Note: the PDK is modified. The flow below ran on IHP SG13G2 with a modified .lib file, in which the cells' delays, pin capacitances and power were randomly rescaled. The results are therefore not those of the original IHP SG13G2. The other PDK files (.lef, .gds, wire RC) are unchanged.

<file path="config.mk">
export PLATFORM = ihp-sg13g2
export DESIGN_NAME = clk_freqmeter
export DESIGN_NICKNAME = d
export VERILOG_FILES = /design/src/rtl/clk_meas_pkg.sv /design/src/rtl/edge_sync.sv /design/src/rtl/clk_freqmeter.sv
export SDC_FILE = /design/constraint.sdc
export NUM_CORES = 1
export LEC_CHECK = 0
export BUFFER_PORTS_ARGS = -buffer_cell sg13g2_buf_2
export CAP_MARGIN = 20
export CORE_MARGIN = 20
export CORE_UTILIZATION = 45
export DETAILED_ROUTE_END_ITERATION = 6
export GPL_TIMING_DRIVEN = 0
export LIB_FILES = /design/modified/sg13g2_stdcell_typ_1p20V_25C.lib
export PLACE_DENSITY_LB_ADDON = 0.05
export SYNTH_ARGS = -nofsm -noshare
export SYNTH_HDL_FRONTEND = slang
export SYNTH_HIERARCHICAL = 1
export SYNTH_SLANG_ARGS = --single-unit
</file>
<file path="constraint.sdc">
create_clock -name clock_in -period 1.3 [get_ports clock_in]
set_clock_uncertainty 0.05 [all_clocks]
set_input_delay 0.065 -clock clock_in [delete_from_list [all_inputs] [get_ports clock_in]]
set_output_delay 0.065 -clock clock_in [all_outputs]
set_load 0.05 [all_outputs]
</file>
<file path="src/rtl/clk_meas_pkg.sv">
// Shared definitions for the signal frequency/duty measurement blocks.
package clk_meas_pkg;

   // Measurement controller state encoding.
   typedef enum logic [1:0] {
      IDLE    = 2'd0,
      ARM     = 2'd1,
      MEASURE = 2'd2
   } state_t;

   // Default width of the period / high-time counters.
   localparam int DEFAULT_WIDTH = 32;

   // Fewest synchronizer flops that still give metastability protection.
   localparam int MIN_SYNC_STAGES = 2;

endpackage

</file>
<file path="src/rtl/edge_sync.sv">
// Synchronizes an asynchronous input into the clock_in domain and flags
// its rising edges. sig_s is the synchronized level; rise is high for the
// single cycle in which sig_s is 1 after having been 0 the cycle before.
module edge_sync
   import clk_meas_pkg::*;
#(
   parameter int SYNC_STAGES = MIN_SYNC_STAGES
) (
   input  logic clock_in,
   input  logic reset,
   input  logic sig_async,
   output logic sig_s,
   output logic rise
);

   logic [SYNC_STAGES-1:0] sync_q;
   logic                   prev_q;

   // Shift the raw input through the synchronizer chain and keep one cycle
   // of edge history; both run in every controller state.
   always_ff @(posedge clock_in or negedge reset) begin
      if (!reset) begin
         sync_q <= '0;
         prev_q <= 1'b0;
      end else begin
         sync_q <= {sync_q[SYNC_STAGES-2:0], sig_async};
         prev_q <= sync_q[SYNC_STAGES-1];
      end
   end

   assign sig_s = sync_q[SYNC_STAGES-1];
   assign rise  = sig_s & ~prev_q;

endmodule

</file>
<file path="src/rtl/clk_freqmeter.sv">
// Measures period (rise to rise) and high time of an asynchronous periodic
// signal in clock_in cycles. A one-cycle meas_valid accompanies each new
// result; a sticky timeout reports an input with no rising edge for
// TIMEOUT cycles. state_dbg exposes the controller state for observation.
module clk_freqmeter
   import clk_meas_pkg::*;
#(
   parameter int WIDTH       = DEFAULT_WIDTH,
   parameter int SYNC_STAGES = MIN_SYNC_STAGES,
   parameter int TIMEOUT     = 1000000
) (
   input  logic             clock_in,
   input  logic             reset,
   input  logic             enable,
   input  logic             sig_in,
   output logic [WIDTH-1:0] period_clks,
   output logic [WIDTH-1:0] high_clks,
   output logic             meas_valid,
   output logic             timeout,
   output logic             busy,
   output state_t           state_dbg
);

   // Timer value at which the input is declared stalled.
   localparam logic [WIDTH-1:0] TIMER_LAST = WIDTH'(TIMEOUT - 1);
   localparam logic [WIDTH-1:0] CNT_ONE    = WIDTH'(1);

   state_t           state;
   logic [WIDTH-1:0] period_cnt;
   logic [WIDTH-1:0] high_cnt;
   logic [WIDTH-1:0] timer;
   logic             sig_s;
   logic             rise;

   // Increment that sticks at all-ones instead of wrapping to zero.
   function automatic logic [WIDTH-1:0] sat_inc(input logic [WIDTH-1:0] v);
      return (&v) ? v : v + CNT_ONE;
   endfunction

   edge_sync #(
      .SYNC_STAGES (SYNC_STAGES)
   ) u_edge_sync (
      .clock_in  (clock_in),
      .reset     (reset),
      .sig_async (sig_in),
      .sig_s     (sig_s),
      .rise      (rise)
   );

   // Controller: arm on a genuine 0->1 edge, count each period, publish on
   // the closing edge. Priority inside ARM/MEASURE: enable drop, then a
   // rise, then the timeout, then ordinary counting.
   always_ff @(posedge clock_in or negedge reset) begin
      if (!reset) begin
         state       <= IDLE;
         period_cnt  <= '0;
         high_cnt    <= '0;
         timer       <= '0;
         period_clks <= '0;
         high_clks   <= '0;
         meas_valid  <= 1'b0;
         timeout     <= 1'b0;
      end else begin
         meas_valid <= 1'b0;
         case (state)
            IDLE: begin
               period_cnt <= '0;
               high_cnt   <= '0;
               timer      <= '0;
               if (enable) state <= ARM;
            end
            ARM, MEASURE: begin
               if (!enable) begin
                  state      <= IDLE;
                  period_cnt <= '0;
                  high_cnt   <= '0;
                  timer      <= '0;
                  timeout    <= 1'b0;
               end else if (rise) begin
                  // In ARM this edge only opens the first period.
                  if (state == MEASURE) begin
                     period_clks <= period_cnt;
                     high_clks   <= high_cnt;
                     meas_valid  <= 1'b1;
                     timeout     <= 1'b0;
                  end
                  period_cnt <= CNT_ONE;
                  high_cnt   <= CNT_ONE;
                  timer      <= '0;
                  state      <= MEASURE;
               end else if (timer == TIMER_LAST) begin
                  timeout     <= 1'b1;
                  period_clks <= '0;
                  high_clks   <= '0;
                  period_cnt  <= '0;
                  high_cnt    <= '0;
                  timer       <= '0;
                  state       <= ARM;
               end else begin
                  timer <= sat_inc(timer);
                  if (state == MEASURE) begin
                     period_cnt <= sat_inc(period_cnt);
                     if (sig_s) high_cnt <= sat_inc(high_cnt);
                  end
               end
            end
            default: state <= IDLE;
         endcase
      end
   end

   assign busy      = (state != IDLE);
   assign state_dbg = state;

endmodule

</file>
<file path="ihp-sg13g2_excerpts/config.mk">
# Excerpt of ihp-sg13g2/config.mk
# A value set with ?= is a default, which the design's own settings replace.
export DONT_USE_CELLS += \
sg13g2_lgcp_1 \
sg13g2_sighold \
sg13g2_slgcp_1 \
sg13g2_dfrbp_2
export IO_PLACER_V ?= Metal2
export IO_PLACER_H ?= Metal3
export MIN_ROUTING_LAYER    ?= Metal2
export MAX_ROUTING_LAYER    ?= Metal5
</file>
<file path="ihp-sg13g2_excerpts/tech.lef">
# Excerpt of ihp-sg13g2/lef/sg13g2_tech.lef
LAYER Metal1
  TYPE ROUTING ;
  DIRECTION HORIZONTAL ;
  PITCH 0.42 ;
  WIDTH 0.16 ;
END Metal1
LAYER Metal2
  TYPE ROUTING ;
  DIRECTION VERTICAL ;
  PITCH 0.48 ;
  WIDTH 0.20 ;
END Metal2
LAYER Metal3
  TYPE ROUTING ;
  DIRECTION HORIZONTAL ;
  PITCH 0.42 ;
  WIDTH 0.20 ;
END Metal3
LAYER Metal4
  TYPE ROUTING ;
  DIRECTION VERTICAL ;
  PITCH 0.48 ;
  WIDTH 0.20 ;
END Metal4
LAYER Metal5
  TYPE ROUTING ;
  DIRECTION HORIZONTAL ;
  PITCH 0.42 ;
  WIDTH 0.20 ;
END Metal5
# Excerpt of ihp-sg13g2/lef/sg13g2_stdcell.lef
SITE CoreSite
  CLASS CORE ;
  SIZE 0.48 BY 3.78 ;
END CoreSite
</file>
<file path="ihp-sg13g2_excerpts/setRC.tcl">
# Excerpt of ihp-sg13g2/setRC.tcl
# Resistance in kohm and capacitance in pF, per um of wire. Final timing uses extracted values instead.
set_layer_rc -layer Metal2 -resistance 2.53519E-03 -capacitance 1.69121E-04
set_layer_rc -layer Metal3 -resistance 1.54329E-03 -capacitance 1.82832E-04
set_layer_rc -layer Metal4 -resistance 6.31424E-04 -capacitance 1.66454E-04
set_layer_rc -layer Metal5 -resistance 6.84051E-04 -capacitance 8.57431E-05
set_wire_rc -signal -resistance 2.07259E-03 -capacitance 1.73072E-04
set_wire_rc -clock -resistance 2.48603E-03 -capacitance 1.44812E-04
</file>
<file path="ihp-sg13g2_excerpts/modified/cells.lib">
/* modified .lib: these are not the original PDK's values */
/* An excerpt, not the whole library; the values are the modified ones that the flow read. Cells:
   for some kinds of gate, the type with the most instances after synthesis (run 1). Some cells of
   the worst setup path after synthesis (run 1) are included. Delay tables are given for some arcs
   of that path, cut to the rows and columns near its slews and loads. Of an arc's conditions, only
   those that set its delay on the path are kept. Further tables are examples, with their first few
   index points only. Everything else is left out. */
/* /design/modified/sg13g2_stdcell_typ_1p20V_25C.lib (modified) */
library (sg13g2_stdcell_typ_1p20V_25C) {
  delay_model : table_lookup;
  capacitive_load_unit (1,pf);
  leakage_power_unit : "1pW";
  time_unit : "1ns";
  voltage_unit : "1V";
  nom_voltage : 1.2;
  power_lut_template (POWER_7x7ds1) {
    variable_1 : input_transition_time;
    variable_2 : total_output_net_capacitance;
  }
  lu_table_template (TIMING_DELAY_7x7ds1) {
    variable_1 : input_net_transition;
    variable_2 : total_output_net_capacitance;
  }
  power_lut_template (passive_POWER_7x1ds1) {
    variable_1 : input_transition_time;
  }
  cell (sg13g2_a21o_1) {
    area : 12.7008;
    cell_leakage_power : 326.09;
    pin (X) {
      direction : "output";
      function : "((A1*A2)+B1)";
      internal_power () {
        related_pin : "B1";
        rise_power (POWER_7x7ds1) {
          index_1 ("0.0186, 0.0966");
          index_2 ("0.001, 0.0234, 0.039");
          values ( \
            "0.00700097, 0.00746711, 0.00746872", \
            "0.00660215, 0.00699776, 0.00714797" \
          );
        }
      }
    }
    pin (A1) {
      direction : "input";
      capacitance : 0.00230994;
    }
    pin (A2) {
      direction : "input";
      capacitance : 0.00238624;
    }
    pin (B1) {
      direction : "input";
      capacitance : 0.00223689;
    }
  }
  cell (sg13g2_a221oi_1) {
    area : 14.5152;
    pin (Y) {
      direction : "output";
      function : "!((A1*A2)+(B1*B2)+C1)";
      timing () {
        related_pin : "A2";
        timing_sense : negative_unate;
        timing_type : combinational;
        when : "(A1 * B1 * !B2 * !C1)";
        cell_rise (TIMING_DELAY_7x7ds1) {
          index_1 ("0.174, 0.3294");
          index_2 ("0.001, 0.0234, 0.039");
          values ( \
            "0.118615, 0.261255, 0.357615", \
            "0.140159, 0.290877, 0.388365" \
          );
        }
      }
    }
    pin (A1) {
      direction : "input";
      capacitance : 0.00252157;
    }
    pin (A2) {
      direction : "input";
      capacitance : 0.0025521;
    }
    pin (B1) {
      direction : "input";
      capacitance : 0.00248585;
    }
    pin (B2) {
      direction : "input";
      capacitance : 0.0025675;
    }
    pin (C1) {
      direction : "input";
      capacitance : 0.00242752;
    }
  }
  cell (sg13g2_and2_1) {
    area : 9.072;
    cell_leakage_power : 191.278;
    pin (X) {
      direction : "output";
      function : "(A*B)";
      timing () {
        related_pin : "A";
        timing_sense : positive_unate;
        timing_type : combinational;
        cell_rise (TIMING_DELAY_7x7ds1) {
          index_1 ("0.0186, 0.0966, 0.174");
          index_2 ("0.001, 0.0234, 0.039");
          values ( \
            "0.0590048, 0.120223, 0.159119", \
            "0.0876536, 0.149738, 0.188566", \
            "0.106454, 0.169274, 0.208303" \
          );
        }
      }
    }
    pin (A) {
      direction : "input";
      capacitance : 0.00284767;
    }
    pin (B) {
      direction : "input";
      capacitance : 0.00284045;
    }
  }
  cell (sg13g2_buf_1) {
    area : 7.2576;
    cell_leakage_power : 251.523;
    pin (X) {
      direction : "output";
      function : "A";
    }
    pin (A) {
      direction : "input";
      capacitance : 0.00230866;
    }
  }
  cell (sg13g2_buf_16) {
    area : 45.36;
    pin (X) {
      direction : "output";
      function : "A";
      timing () {
        related_pin : "A";
        timing_sense : positive_unate;
        timing_type : combinational;
        cell_rise (TIMING_DELAY_7x7ds1) {
          index_1 ("0.0186, 0.0966");
          index_2 ("0.001, 0.3744");
          values ( \
            "0.0408578, 0.0948577", \
            "0.0683353, 0.123206" \
          );
        }
      }
    }
    pin (A) {
      direction : "input";
      capacitance : 0.0173909;
    }
  }
  cell (sg13g2_buf_8) {
    area : 23.5872;
    pin (X) {
      direction : "output";
      function : "A";
      timing () {
        related_pin : "A";
        timing_sense : positive_unate;
        timing_type : combinational;
        cell_rise (TIMING_DELAY_7x7ds1) {
          index_1 ("0.0186, 0.0966");
          index_2 ("0.001, 0.1872, 0.312");
          values ( \
            "0.0407854, 0.093959, 0.125982", \
            "0.0683853, 0.122417, 0.154331" \
          );
        }
      }
    }
    pin (A) {
      direction : "input";
      capacitance : 0.0087371;
    }
  }
  cell (sg13g2_dfrbpq_1) {
    area : 48.9888;
    cell_leakage_power : 1184.4;
    pin (Q) {
      direction : "output";
      function : "IQ";
      timing () {
        related_pin : "CLK";
        timing_sense : non_unate;
        timing_type : rising_edge;
        cell_rise (TIMING_DELAY_7x7ds1) {
          index_1 ("0.0186, 0.0966");
          index_2 ("0.001, 0.0234, 0.039");
          values ( \
            "0.126613, 0.17946, 0.214546", \
            "0.157045, 0.210359, 0.245539" \
          );
        }
      }
    }
    pin (CLK) {
      direction : "input";
      capacitance : 0.00274198;
      internal_power () {
        rise_power (passive_POWER_7x1ds1) {
          index_1 ("0.0186, 0.0966");
          values ( \
            "0.0082851, 0.00799537" \
          );
        }
      }
    }
    pin (D) {
      direction : "input";
      capacitance : 0.00140542;
    }
    pin (RESET_B) {
      direction : "input";
      capacitance : 0.00503579;
    }
    ff (IQ,IQN) {
      clear : "RESET_B'";
      clocked_on : "CLK";
      next_state : "D";
    }
  }
  cell (sg13g2_inv_1) {
    area : 5.4432;
    cell_leakage_power : 148.688;
    pin (Y) {
      direction : "output";
      function : "!(A)";
      timing () {
        related_pin : "A";
        timing_sense : negative_unate;
        timing_type : combinational;
        cell_rise (TIMING_DELAY_7x7ds1) {
          index_1 ("0.0186, 0.0966");
          index_2 ("0.001, 0.0234");
          values ( \
            "0.0123388, 0.0509381", \
            "0.0239, 0.0764274" \
          );
        }
      }
    }
    pin (A) {
      direction : "input";
      capacitance : 0.00252336;
    }
  }
  cell (sg13g2_mux2_1) {
    area : 18.144;
    cell_leakage_power : 561.653;
    pin (X) {
      direction : "output";
      function : "(!S*A0)+(S*A1)";
      timing () {
        related_pin : "A0";
        timing_sense : positive_unate;
        timing_type : combinational;
        cell_rise (TIMING_DELAY_7x7ds1) {
          index_1 ("0.0186, 0.0966");
          index_2 ("0.001, 0.0234, 0.039");
          values ( \
            "0.0800954, 0.151691, 0.196694", \
            "0.1161, 0.188033, 0.233133" \
          );
        }
      }
    }
    pin (A0) {
      direction : "input";
      capacitance : 0.00325324;
    }
    pin (A1) {
      direction : "input";
      capacitance : 0.00337499;
    }
    pin (S) {
      direction : "input";
      capacitance : 0.00590886;
    }
  }
  cell (sg13g2_nand3_1) {
    area : 9.072;
    cell_leakage_power : 163.907;
    pin (Y) {
      direction : "output";
      function : "!(A*B*C)";
      internal_power () {
        related_pin : "C";
        rise_power (POWER_7x7ds1) {
          index_1 ("0.0186, 0.0966");
          index_2 ("0.001, 0.0234");
          values ( \
            "0.00193255, 0.00194234", \
            "0.00175809, 0.00185467" \
          );
        }
      }
    }
    pin (A) {
      direction : "input";
      capacitance : 0.00328294;
    }
    pin (B) {
      direction : "input";
      capacitance : 0.00343082;
    }
    pin (C) {
      direction : "input";
      capacitance : 0.00339625;
    }
  }
  cell (sg13g2_nand4_1) {
    area : 10.8864;
    pin (Y) {
      direction : "output";
      function : "!(A*B*C*D)";
      timing () {
        related_pin : "D";
        timing_sense : negative_unate;
        timing_type : combinational;
        cell_fall (TIMING_DELAY_7x7ds1) {
          index_1 ("0.0186, 0.0966");
          index_2 ("0.001, 0.0234, 0.039");
          values ( \
            "0.0829563, 0.26089, 0.383439", \
            "0.108794, 0.289985, 0.412895" \
          );
        }
      }
    }
    pin (A) {
      direction : "input";
      capacitance : 0.00327297;
    }
    pin (B) {
      direction : "input";
      capacitance : 0.00343179;
    }
    pin (C) {
      direction : "input";
      capacitance : 0.00345314;
    }
    pin (D) {
      direction : "input";
      capacitance : 0.00341925;
    }
  }
  cell (sg13g2_nor2_1) {
    area : 7.2576;
    cell_leakage_power : 194.87;
    pin (Y) {
      direction : "output";
      function : "!(A+B)";
    }
    pin (A) {
      direction : "input";
      capacitance : 0.00325353;
    }
    pin (B) {
      direction : "input";
      capacitance : 0.00312339;
    }
  }
  cell (sg13g2_nor4_2) {
    area : 21.7728;
    pin (Y) {
      direction : "output";
      function : "!(A+B+C+D)";
      timing () {
        related_pin : "B";
        timing_sense : negative_unate;
        timing_type : combinational;
        cell_rise (TIMING_DELAY_7x7ds1) {
          index_1 ("0.174, 0.3294, 0.6408");
          index_2 ("0.001, 0.0468");
          values ( \
            "0.134938, 0.390519", \
            "0.155642, 0.42716", \
            "0.180622, 0.492353" \
          );
        }
      }
    }
    pin (A) {
      direction : "input";
      capacitance : 0.006162;
    }
    pin (B) {
      direction : "input";
      capacitance : 0.00611736;
    }
    pin (C) {
      direction : "input";
      capacitance : 0.0060691;
    }
    pin (D) {
      direction : "input";
      capacitance : 0.00592135;
    }
  }
  cell (sg13g2_o21ai_1) {
    area : 9.072;
    cell_leakage_power : 187.427;
    pin (Y) {
      direction : "output";
      function : "!((A1+A2)*B1)";
      timing () {
        related_pin : "A1";
        timing_sense : negative_unate;
        timing_type : combinational;
        cell_rise (TIMING_DELAY_7x7ds1) {
          index_1 ("0.0186, 0.0966, 0.174");
          index_2 ("0.001, 0.0234");
          values ( \
            "0.0374312, 0.125231", \
            "0.053395, 0.143378", \
            "0.063775, 0.158908" \
          );
        }
      }
    }
    pin (A1) {
      direction : "input";
      capacitance : 0.00300068;
    }
    pin (A2) {
      direction : "input";
      capacitance : 0.00297313;
    }
    pin (B1) {
      direction : "input";
      capacitance : 0.00285657;
    }
  }
  cell (sg13g2_or2_1) {
    area : 9.072;
    cell_leakage_power : 237.833;
    pin (X) {
      direction : "output";
      function : "(A+B)";
      timing () {
        related_pin : "B";
        timing_sense : positive_unate;
        timing_type : combinational;
        cell_rise (TIMING_DELAY_7x7ds1) {
          index_1 ("0.0186, 0.0966, 0.174");
          index_2 ("0.001, 0.0234");
          values ( \
            "0.033924, 0.0765804", \
            "0.056137, 0.0992466", \
            "0.0700655, 0.113723" \
          );
        }
      }
    }
    pin (A) {
      direction : "input";
      capacitance : 0.00214781;
    }
    pin (B) {
      direction : "input";
      capacitance : 0.00199849;
    }
  }
}
</file>
The following results are with the modified .lib, not the original.
# Yosys cells after proc, flatten, opt, wreduce, memory -nomap -nowiden
# Cells that the tools add are included.
totals:
  reg_bits: 167
  in_bits: 4
  output_inout_bits: 69
  wordCells: 78
op_classes:
  addsub: 3
  n_eq_ne: 13
  muxes: 36
  bitwise: 2
  n_reduce_logical: 14
ops:
  columns: ["operator", "n"]
  rows:
  - ["32-bit 2-to-1 mux", 20]
  - ["32-bit one-hot mux with 2 select lines", 3]
  - ["32-bit by 1-bit adder with 32-bit output, second input constant", 3]
  - ["32-bit AND reduction", 3]
  - ["32-bit by 20-bit == test with 1-bit output, second input constant", 1]
  - ["5-bit inequality test, second input constant", 4]
  - ["1-bit 2-to-1 mux", 8]
  - ["2-bit 2-to-1 mux", 4]
  - ["4-bit AND reduction", 2]
  - ["3-bit AND reduction", 2]
  - ["2-bit nonzero test", 3]
  - ["5-bit by 4-bit inequality test with 1-bit output, second input constant", 1]
  - ["4-bit inequality test, second input constant", 1]
  - ["2-bit one-hot mux with 2 select lines", 1]
  - ["2-bit AND reduction", 2]
  - ["3-bit by 1-bit inequality test with 1-bit output, second input constant", 1]
  - ["3-bit by 2-bit inequality test with 1-bit output, second input constant", 1]
  - ["2-bit by 1-bit == test with 1-bit output, second input constant", 1]
  - ["2-bit == test, second input constant", 1]
  - ["2-bit zero test", 1]
  - ["2-bit by 1-bit inequality test with 1-bit output, second input constant", 1]
  - ["2-bit inequality test, second input constant", 1]
  - ["2-bit OR reduction", 1]
  - ["1-bit AND", 1]
  - ["1-bit NOT", 1]

# Depth between registers and ports, before layout
# Gate-level depths: netlist (run 1).
depth:
  ltp_word: 8
  mapped_depth: 13

# Cells and area by module
# Netlist (run 1), hierarchy kept.
modules_own_cells:
  columns: ["module", "instances", "cells_per_inst", "area_each_um2", "seq_area_each_um2"]
  rows:
  - ["clk_freqmeter", 1, 1023, 16178.1, 8034.2]
  - ["edge_sync", 1, 4, 159.7, 147.0]

# Worst setup path after synthesis (run 1)
# OpenSTA, ideal clock, no wires.
synth_timing:
  path_type: "register to register"
  startpoint: "reg high_cnt[0]"
  endpoint: "reg high_cnt[14]"
  setup_ps: 93
  arrival_ps: 1277
  slack_ps: -120
  stages_incl_launch_ff: 10
  cell_sequence: "dfrbpq_1 -> buf_16 -> nand4_1 -> nor4_2 -> nand4_1 -> a221oi_1 -> or2_1 -> buf_8 -> buf_16 -> a21o_1"
synth_between:
  elab_chain_cells: 8
  elab_cells_between_ends: 11
synth_rtl:
  columns: ["item", "line_no", "source"]
  rows:
  - ["start: declaration", "clk_freqmeter.sv:30", "logic [WIDTH-1:0] high_cnt;"]
  - ["start signal: assignment", "clk_freqmeter.sv:103", "if (sig_s) high_cnt <= sat_inc(high_cnt);"]
  - ["32-bit by 1-bit adder with 32-bit output", "clk_freqmeter.sv:37", "return (&v) ? v : v + CNT_ONE;"]
  - ["32-bit 2-to-1 mux", "clk_freqmeter.sv:37", null]
  - ["32-bit 2-to-1 mux", "clk_freqmeter.sv:103", null]
  - ["32-bit 2-to-1 mux", "clk_freqmeter.sv:101", "if (state == MEASURE) begin"]
  - ["32-bit 2-to-1 mux", "clk_freqmeter.sv:91", "end else if (timer == TIMER_LAST) begin"]
  - ["32-bit 2-to-1 mux", "clk_freqmeter.sv:79", "end else if (rise) begin"]
  - ["32-bit 2-to-1 mux", "clk_freqmeter.sv:73", "if (!enable) begin"]
  - ["32-bit one-hot mux with 2 select lines", "clk_freqmeter.sv:65", "case (state)"]
# Several ways; a longest one is shown, not always the timed one. The select of a mux whose other input is x is not followed.
# A chain may end at the register's enable or synchronous reset.

# Final worst setup path (run 1)
layout_timing:
  startpoint: "reg period_cnt[3]"
  endpoint: "reg period_cnt[14]"
layout_between:
  elab_chain_cells: 7
  elab_cells_between_ends: 10
layout_rtl:
  columns: ["item", "line_no", "source"]
  rows:
  - ["start: declaration", "clk_freqmeter.sv:29", "logic [WIDTH-1:0] period_cnt;"]
  - ["start signal: assignment", "clk_freqmeter.sv:102", "period_cnt <= sat_inc(period_cnt);"]
  - ["32-bit by 1-bit adder with 32-bit output", "clk_freqmeter.sv:37", null]
  - ["32-bit 2-to-1 mux", "clk_freqmeter.sv:37", null]
  - ["32-bit 2-to-1 mux", "clk_freqmeter.sv:101", null]
  - ["32-bit 2-to-1 mux", "clk_freqmeter.sv:91", null]
  - ["32-bit 2-to-1 mux", "clk_freqmeter.sv:79", null]
  - ["32-bit 2-to-1 mux", "clk_freqmeter.sv:73", null]
  - ["32-bit one-hot mux with 2 select lines", "clk_freqmeter.sv:65", null]
# Several ways; a longest one is shown, not always the timed one. The select of a mux whose other input is x is not followed.

# Use of the excerpt's cells after synthesis (run 1)
synth_cell_usage:
  columns: ["lib_cell", "n", "total_area_um2"]
  rows:
  - ["dfrbpq_1", 167, 8181.1]
  - ["a21o_1", 93, 1181.2]
  - ["buf_1", 93, 675.0]
  - ["nand3_1", 91, 825.6]
  - ["o21ai_1", 71, 644.1]
  - ["and2_1", 61, 553.4]
  - ["inv_1", 55, 299.4]
  - ["nor2_1", 49, 355.6]
  - ["nand4_1", 38, 413.7]
  - ["or2_1", 19, 172.4]
  - ["mux2_1", 6, 108.9]
  - ["buf_8", 3, 70.8]
  - ["nor4_2", 3, 65.3]
  - ["a221oi_1", 3, 43.5]
  - ["buf_16", 2, 90.7]
  - ["types not in the excerpt (16)", 273, 2657.2]
  - ["total", 1027, 16337.7]

# Cell delays on the worst setup path before layout (run 1)
# OpenSTA, ideal clock, no wires.
synth_launch:
  path_type: "register to register"
  launch_clock_arrival_ns: 0.0000
synth_path_arcs:
  columns: ["lib_cell", "arc", "edge_in_out", "input_slew_ns", "output_load_pF", "arc_delay_ns"]
  rows:
  - ["dfrbpq_1", "CLK->Q", "rise->rise", 0.0000, 0.0177, 0.1586]
  - ["buf_16", "A->X", "rise->rise", 0.0658, 0.0283, 0.0615]
  - ["nand4_1", "D->Y", "rise->fall", 0.0170, 0.0187, 0.2227]
  - ["nor4_2", "B->Y", "fall->rise", 0.2363, 0.0107, 0.1985]
  - ["nand4_1", "C->Y", "rise->fall", 0.1496, 0.0118, 0.2080]
  - ["a221oi_1", "A2->Y", "fall->rise", 0.1768, 0.0113, 0.1849]
  - ["or2_1", "B->X", "rise->rise", 0.1493, 0.0089, 0.0809]
  - ["buf_8", "A->X", "rise->rise", 0.0324, 0.0395, 0.0567]
  - ["buf_16", "A->X", "rise->rise", 0.0245, 0.0249, 0.0464]
  - ["a21o_1", "A2->X", "rise->rise", 0.0150, 0.0014, 0.0591]
synth_capture:
  arrival_ns: 1.2773
  t_required_ns: 1.1573
  slack_ns: -0.1200

The following results are with the modified .lib, not the original.
==> results of run 1 <==
## timing repair
action	CTS	global route
pin swaps	45	67
hold endpoints to repair	5	0
setup buffers	96	68
hold buffers	2	0
setup endpoints to repair	159	150
resized for setup	167	131
## cells in the mapped netlist, types with 2 or more instances
cell and count:
buf_16 2, nor2b_1 7, nor3_1 42, nor2_1 49
buf_8 3, buf_2 11, nor4_2 3, nand4_1 38
o21ai_1 71, buf_4 4, nand2b_1 10, or2_1 19
nor4_1 14, and4_1 12, and2_1 61, and3_1 12
inv_1 55, a22oi_1 25, or3_1 15, nand3_1 91
mux2_1 6, buf_1 93, dfrbpq_1 167, a21o_1 93
a221oi_1 3, a21oi_1 54, nand2_1 60, or4_1 4
## flip-flops by register name, indices dropped and copies added (netlist names)
name	count
high_cnt	32
u_edge_sync/sync_q	2
meas_valid	1
period_clks	32
high_clks	32
timer	32
period_cnt	32
u_edge_sync/prev_q	1
state_dbg	2
timeout	1
## routing by layer
layer	share of wire, %	up-vias	routed length, um	global-route usage, %
Metal5	0.037	-	14	0
Metal1	-	4359	-	-
Metal3	44	246	16700	14.9
Metal4	3.9	4	1500	0.285
Metal2	52	3959	19900	22.4
## cell type report
| cell class | instances | area, um2 |
|---|---|---|
| Multi-Input combinational cell | 692 | 7260 |
| Fill cell | 1771 | 13500 |
| Inverter | 55 | 299 |
| Buffer | 69 | 931 |
| Clock buffer | 57 | 1570 |
| Sequential cell | 167 | 8280 |
| Timing Repair Buffer | 309 | 3380 |
## per-stage QoR
stage	power [mW]	TNS [ns]	utilization [%]	instances	hold slack, ns
floorplan	5.59	-0.406	-	1027	0.0411
global placement	5.76	-125.50	48.3	1099	0.0839
detailed placement	5.79	-63.26	49.9	1176	0.0840
CTS	10.3	-0.557	57.9	1292	0.0719
global route	10.7	-4.05	61.7	1349	0.0606
finish	10.3	-0.893	61.7	1349	0.0894
## cell families after synthesis
family          after synthesis  synth area share, %
flops                       167                 50.1
simple gates                440                 25.2
buf+inv                     168                 7.92
compound gates              246                 16.1
mux                           6                0.666
## worst max-delay path by stage
stage	startpoint	to	cells past startpoint
after floorplan	high_cnt[2]	high_cnt[14]	9
after global placement	reset	period_clks[19]	1
after detailed placement	high_cnt[0]	high_cnt[10]	12
after CTS	high_cnt[0]	high_cnt[10]	14
after global routing	high_cnt[1]	high_cnt[10]	13
final	period_cnt[3]	period_cnt[14]	9
## power groups by stage
stage / logic, mW / clock network (mW) / registers, mW
6_report: 0.570 / 4.45 / 5.32
5_1_grt: 0.624 / 4.72 / 5.32
4_1_cts: 0.515 / 4.49 / 5.32
3_5_place_dp: 0.462 / 0 / 5.33
3_3_place_gp: 0.419 / 0 / 5.34
2_1_floorplan: 0.223 / 0 / 5.36
==> metrics.txt, run 1 <==
Comb power frac=5.5%; area growth from synthesis to layout=33.0%; Slowest-stage cell, CP=nand4_1; Setup WS post-layout=-0.0445 ns; Chip Width=231 um; slack of the worst reg-to-reg path=-0.04 ns; Post-DP Area=17600 um2; Worst-Margin Slew=0.325 ns; starting density of the core=46.4%; Well Taps=0; P per Cell Area=476 nW/um2; Synth Register Bits=167; Total Wirelength=38200 um; finished layout cell area=21700 um2; Mapped Area=16300 um2; peak supply drop=11300 uV; syn avg cell area=15.9 um2; CP arrival=1.47 ns; synth top area cells=dfrbpq_1 50%, a21o_1 7.2%, nand3_1 5.1%, buf_1 4.1%, o21ai_1 3.9%; yosys warns=4; Max-cap violations=0; critical path buffer and inverter count=3; Gate Count Post-Synth=1027; layout cell share with drive strength beyond 1=27.7%; Root Driver=buf_8; CP cell instances=nand4_1, buf_2, buf_4, nor3_2, buf_1, nand4_1, nand3_1, nand3_1, a21o_1; final period utilization=103%; largest net degree at the start of global routing=17; hold path start=sig_in; clock power share=43.0%; Sw Ratio=20.6%; vias per cell=6.35; Int Power=8.21 mW; Sink Count=167; minimum clock period=1.34 ns; I/O Pins=73; antenna viol nets, final=0; sequential element share of the synthesized area=50.1%; die area=53200 um2; nets=1347; Most used DFF post-synth=dfrbpq_1; DP Worst Slack=-0.958 ns; Hold/Removal Path Class=primary input to register; RR Startpoint=period_cnt[3]; highest clock rate=744 MHz; Die H=231 um; number of DRC markers in iteration 0=429; CTS Buf Count=49; Worst Hold Depth=2; Leak=1680 nW; drt drc=0; CP Launch Type=register; Setup crit end kind=register; vias in the first global route=8492; r2r worst-path depth=9; Rows=49; Slew headroom=87.0%; Final Wtd Congestion=0.500; Net Switching=2.13 mW; Clk pin slew, worst setup/hold paths=0.02 ns; Setup-failing EPs final=42; Core Area=35200 um2; GRT overflow=0; via count=8568; Inserted Diodes=0; RSZ-0062 raised after global routing=true; failing checks=fanout limit, setup timing; H-tree Lvls=5; delay of the slowest critical-path stage=0.27 ns; status=finished with violations; total track usage=9.21%; Net Count, Synth=1031; commonest non-fill, non-tap cells in the layout=181 x buf_1, 130 x buf_2, 113 x dfrbpq_1; area leader, netlist=dfrbpq_1; clock latency on the worst-skew pair=0.26 ns; Critical Path RT=1.42 ns; commonest non-fill, non-tap cell in the layout=buf_1; max-fanout violation count=1; endpoints failing hold=0; critical-path maximum fanout=5; Synth cell types=31; critical path's top delay family=simple AND/OR/NAND/NOR gates; capture point of the worst reg-to-reg path=period_cnt[14]; CTS tree=done; CP Class=register to register; port bufs=72; DR WL/cell=28.3 um; post-DP HPWL=26300 um; initial antenna violation count=0; Synth top area share=50.1%; DRT Pass-1 Iters=4; Slew Limit Fails=0; first-pass GRT wire length=58200 um; Seq pwr share=51.5%; Max Root-Sink Buffers=3; Hold EP=u_edge_sync/sync_q[0]
(Power assumes the default switching activity.)
==> run 2: changes to the inputs <==
--- a/config.mk
+++ b/config.mk
@@ -5,7 +5,7 @@
 export SDC_FILE = /design/constraint.sdc
 export NUM_CORES = 1
 export LEC_CHECK = 0
-export BUFFER_PORTS_ARGS = -buffer_cell sg13g2_buf_2
+export BUFFER_PORTS_ARGS = -buffer_cell sg13g2_buf_1
 export CAP_MARGIN = 20
 export CORE_MARGIN = 20
 export CORE_UTILIZATION = 45
==> constraint.sdc (replaced) <==
create_clock -name clock_in -period 1.15 [get_ports clock_in]
set_clock_uncertainty 0.05 [all_clocks]
set_input_delay 0.0575 -clock clock_in [delete_from_list [all_inputs] [get_ports clock_in]]
set_output_delay 0.0575 -clock clock_in [all_outputs]
set_load 0.05 [all_outputs]
The following results are with the modified .lib, not the original.
==> run 2 against run 1 <==
  * The flow still finishes with violations (fanout limit, setup timing)
  * Combinational power rose by 28%
  * Cell area grew 6.9%
  * Core utilization grew 4.2 points
  * Maximum frequency shrank 3.6%
  * Largest power group unchanged
  * First-iteration DRC count is 8.6% higher
  * Count of clock-buffer cells in the layout grew 1
  * Non-clock buffer count is 31 higher
==> metrics.txt, run 2 (synthesized netlist as in run 1, its figures left out) <==
status=finished with violations (unchanged); failing checks=fanout limit, setup timing (unchanged); finished layout cell area=23200 um2 (was 21700 um2); vias in the first global route=8792 (was 8492); Rows=49 (unchanged); RR Startpoint=timer[26] (was period_cnt[3]); Setup-failing EPs final=138 (was 42); CTS Buf Count=49 (unchanged); final period utilization=121% (was 103%); Die H=231 um (unchanged); first-pass GRT wire length=60300 um (was 58200 um); clock latency on the worst-skew pair=0.26 ns (about the same); Critical Path RT=1.27 ns (was 1.42 ns); Sink Count=167 (unchanged); area growth from synthesis to layout=42.1% (was 33.0%); GRT overflow=0 (unchanged); Placed Cells incl. Taps=1175 (was 1176); antenna viol nets, final=0 (unchanged); capture point of the worst reg-to-reg path=high_cnt[20] (was period_cnt[14]); CP Class=register to register (unchanged); initial antenna violation count=0 (unchanged); vias per cell=6.36 (was 6.35); I/O Pins=73 (unchanged); Slew headroom=85.1% (was 87.0%); highest clock rate=717 MHz (was 744 MHz); die area=53200 um2 (unchanged); RSZ-0062 raised after global routing=true (unchanged); Max-cap violations=0 (unchanged); Root Driver=buf_8 (unchanged); peak supply drop=12600 uV (was 11300 uV); critical path's top delay family=simple AND/OR/NAND/NOR gates (unchanged); largest net degree at the start of global routing=17 (unchanged); slack of the worst reg-to-reg path=-0.25 ns (was -0.04 ns); drt drc=0 (unchanged); critical path buffer and inverter count=7 (was 3); endpoints failing hold=0 (unchanged); CP arrival=1.51 ns (was 1.47 ns); Max Root-Sink Buffers=3 (unchanged); minimum clock period=1.40 ns (was 1.34 ns); DR WL/cell=28.9 um (was 28.3 um); Post-DP Area=17700 um2 (was 17600 um2); Slowest-stage cell, CP=or4_1 (was nand4_1); Finished Layout Cells=1381 (was 1349); Total Wirelength=39900 um (was 38200 um); Worst-Margin Slew=0.373 ns (was 0.325 ns); total track usage=9.56% (was 9.21%); starting density of the core=46.4% (unchanged); critical-path maximum fanout=8 (was 5); via count=8784 (was 8568); Leak=1640 nW (was 1680 nW); commonest non-fill, non-tap cell in the layout=buf_1 (unchanged); Final Wtd Congestion=0.501 (was 0.500); Core Area=35200 um2 (unchanged); Chip Width=231 um (unchanged); CP cell instances=buf_8, nor4_2, nand4_1, buf_2, or4_1, buf_8, a21o_1, buf_8, or2_2, buf_16, buf_16, buf_16, a21o_1 (was nand4_1, buf_2, buf_4, nor3_2, buf_1, nand4_1, nand3_1, nand3_1, a21o_1); commonest non-fill, non-tap cells in the layout=230 x buf_1, 128 x dfrbpq_1, 93 x a21o_1 (was 181 x buf_1, 130 x buf_2, 113 x dfrbpq_1); setup TNS=-18.14 ns (was -0.893 ns); CP Launch Type=register (unchanged); Slew Limit Fails=0 (unchanged); r2r worst-path depth=13 (was 9); Setup crit end kind=register (unchanged); port bufs=72 (unchanged); H-tree Lvls=5 (unchanged); delay of the slowest critical-path stage=0.16 ns (was 0.27 ns); DRT Pass-1 Iters=4 (unchanged); total power=11.8 mW (was 10.3 mW); hold_ws=0.0774 ns (was 0.0894 ns); P per Cell Area=507 nW/um2 (was 476 nW/um2); Setup WS post-layout=-0.245 ns (was -0.0445 ns); fin util=66.0% (was 61.7%); post-DP HPWL=26200 um (was 26300 um); Inserted Diodes=0 (unchanged); DP Worst Slack=-1.08 ns (was -0.958 ns); layout cell share with drive strength beyond 1=25.1% (was 27.7%); Well Taps=0 (unchanged); Clk pin slew, worst setup/hold paths=0.02 ns (about the same); Hold/Removal Path Class=primary input to async pin (was primary input to register); max-fanout violation count=1 (unchanged); CTS tree=done (unchanged); number of DRC markers in iteration 0=466 (was 429); nets=1378 (was 1347)
## run 2: changes by cell type in the layout (fill, tap and decap cells not counted), moves of 13 or more
cell	change
a21oi_1	-13
a21oi_2	+13
nor3_2	-18
buf_8	+19
buf_1	+49
dfrbpq_1	+15
dfrbpq_2	-15
buf_2	-63
nor3_1	+18
buf_16	+30
## run 2: how the worst max path moves through the flow
stage / start / endpoint / slack (ns) / cells after the start
floorplan: high_cnt[2] / high_cnt[14] / -0.19 / 9
global placement: reset / period_clks[19] / -2.07 / 1
detailed placement: high_cnt[0] / high_cnt[10] / -1.08 / 12
CTS: high_cnt[2] / high_cnt[13] / -0.22 / 14
global route: high_cnt[1] / high_cnt[15] / -0.33 / 13
finish: timer[26] / high_cnt[20] / -0.25 / 13
## run 2: repair_timing
action,CTS,global route
setup buffers,142,62
resized for setup,305,98
gates cloned,0,0
pin swaps,122,72
hold buffers,2,0
endpoints found under the hold margin,5,0
endpoints found under the setup margin,163,164
## run 2: layout make-up
cell class	count	area, um2
timing repair buffer	335	4480
fill	1674	12000
sequential	167	8250
multi-input combinational	692	7230
clock buffer	58	1580
buffer	74	1370
inverter	55	299
## run 2: routing by layer
| layer | track usage (%) | vias up | wire (um) |
|---|---|---|---|
| Metal5 | 0 | - | 5 |
| Metal4 | 0.252 | 2 | 1720 |
| Metal3 | 15.4 | 271 | 17400 |
| Metal2 | 23.4 | 4098 | 20800 |
| Metal1 | - | 4413 | - |
## run 2: report_power, final
part           total [mW]  switching [mW]  internal (mW)
Combinational       0.731           0.427          0.304
Sequential           6.01          0.0318           5.98
Clock                5.03            1.97           3.06
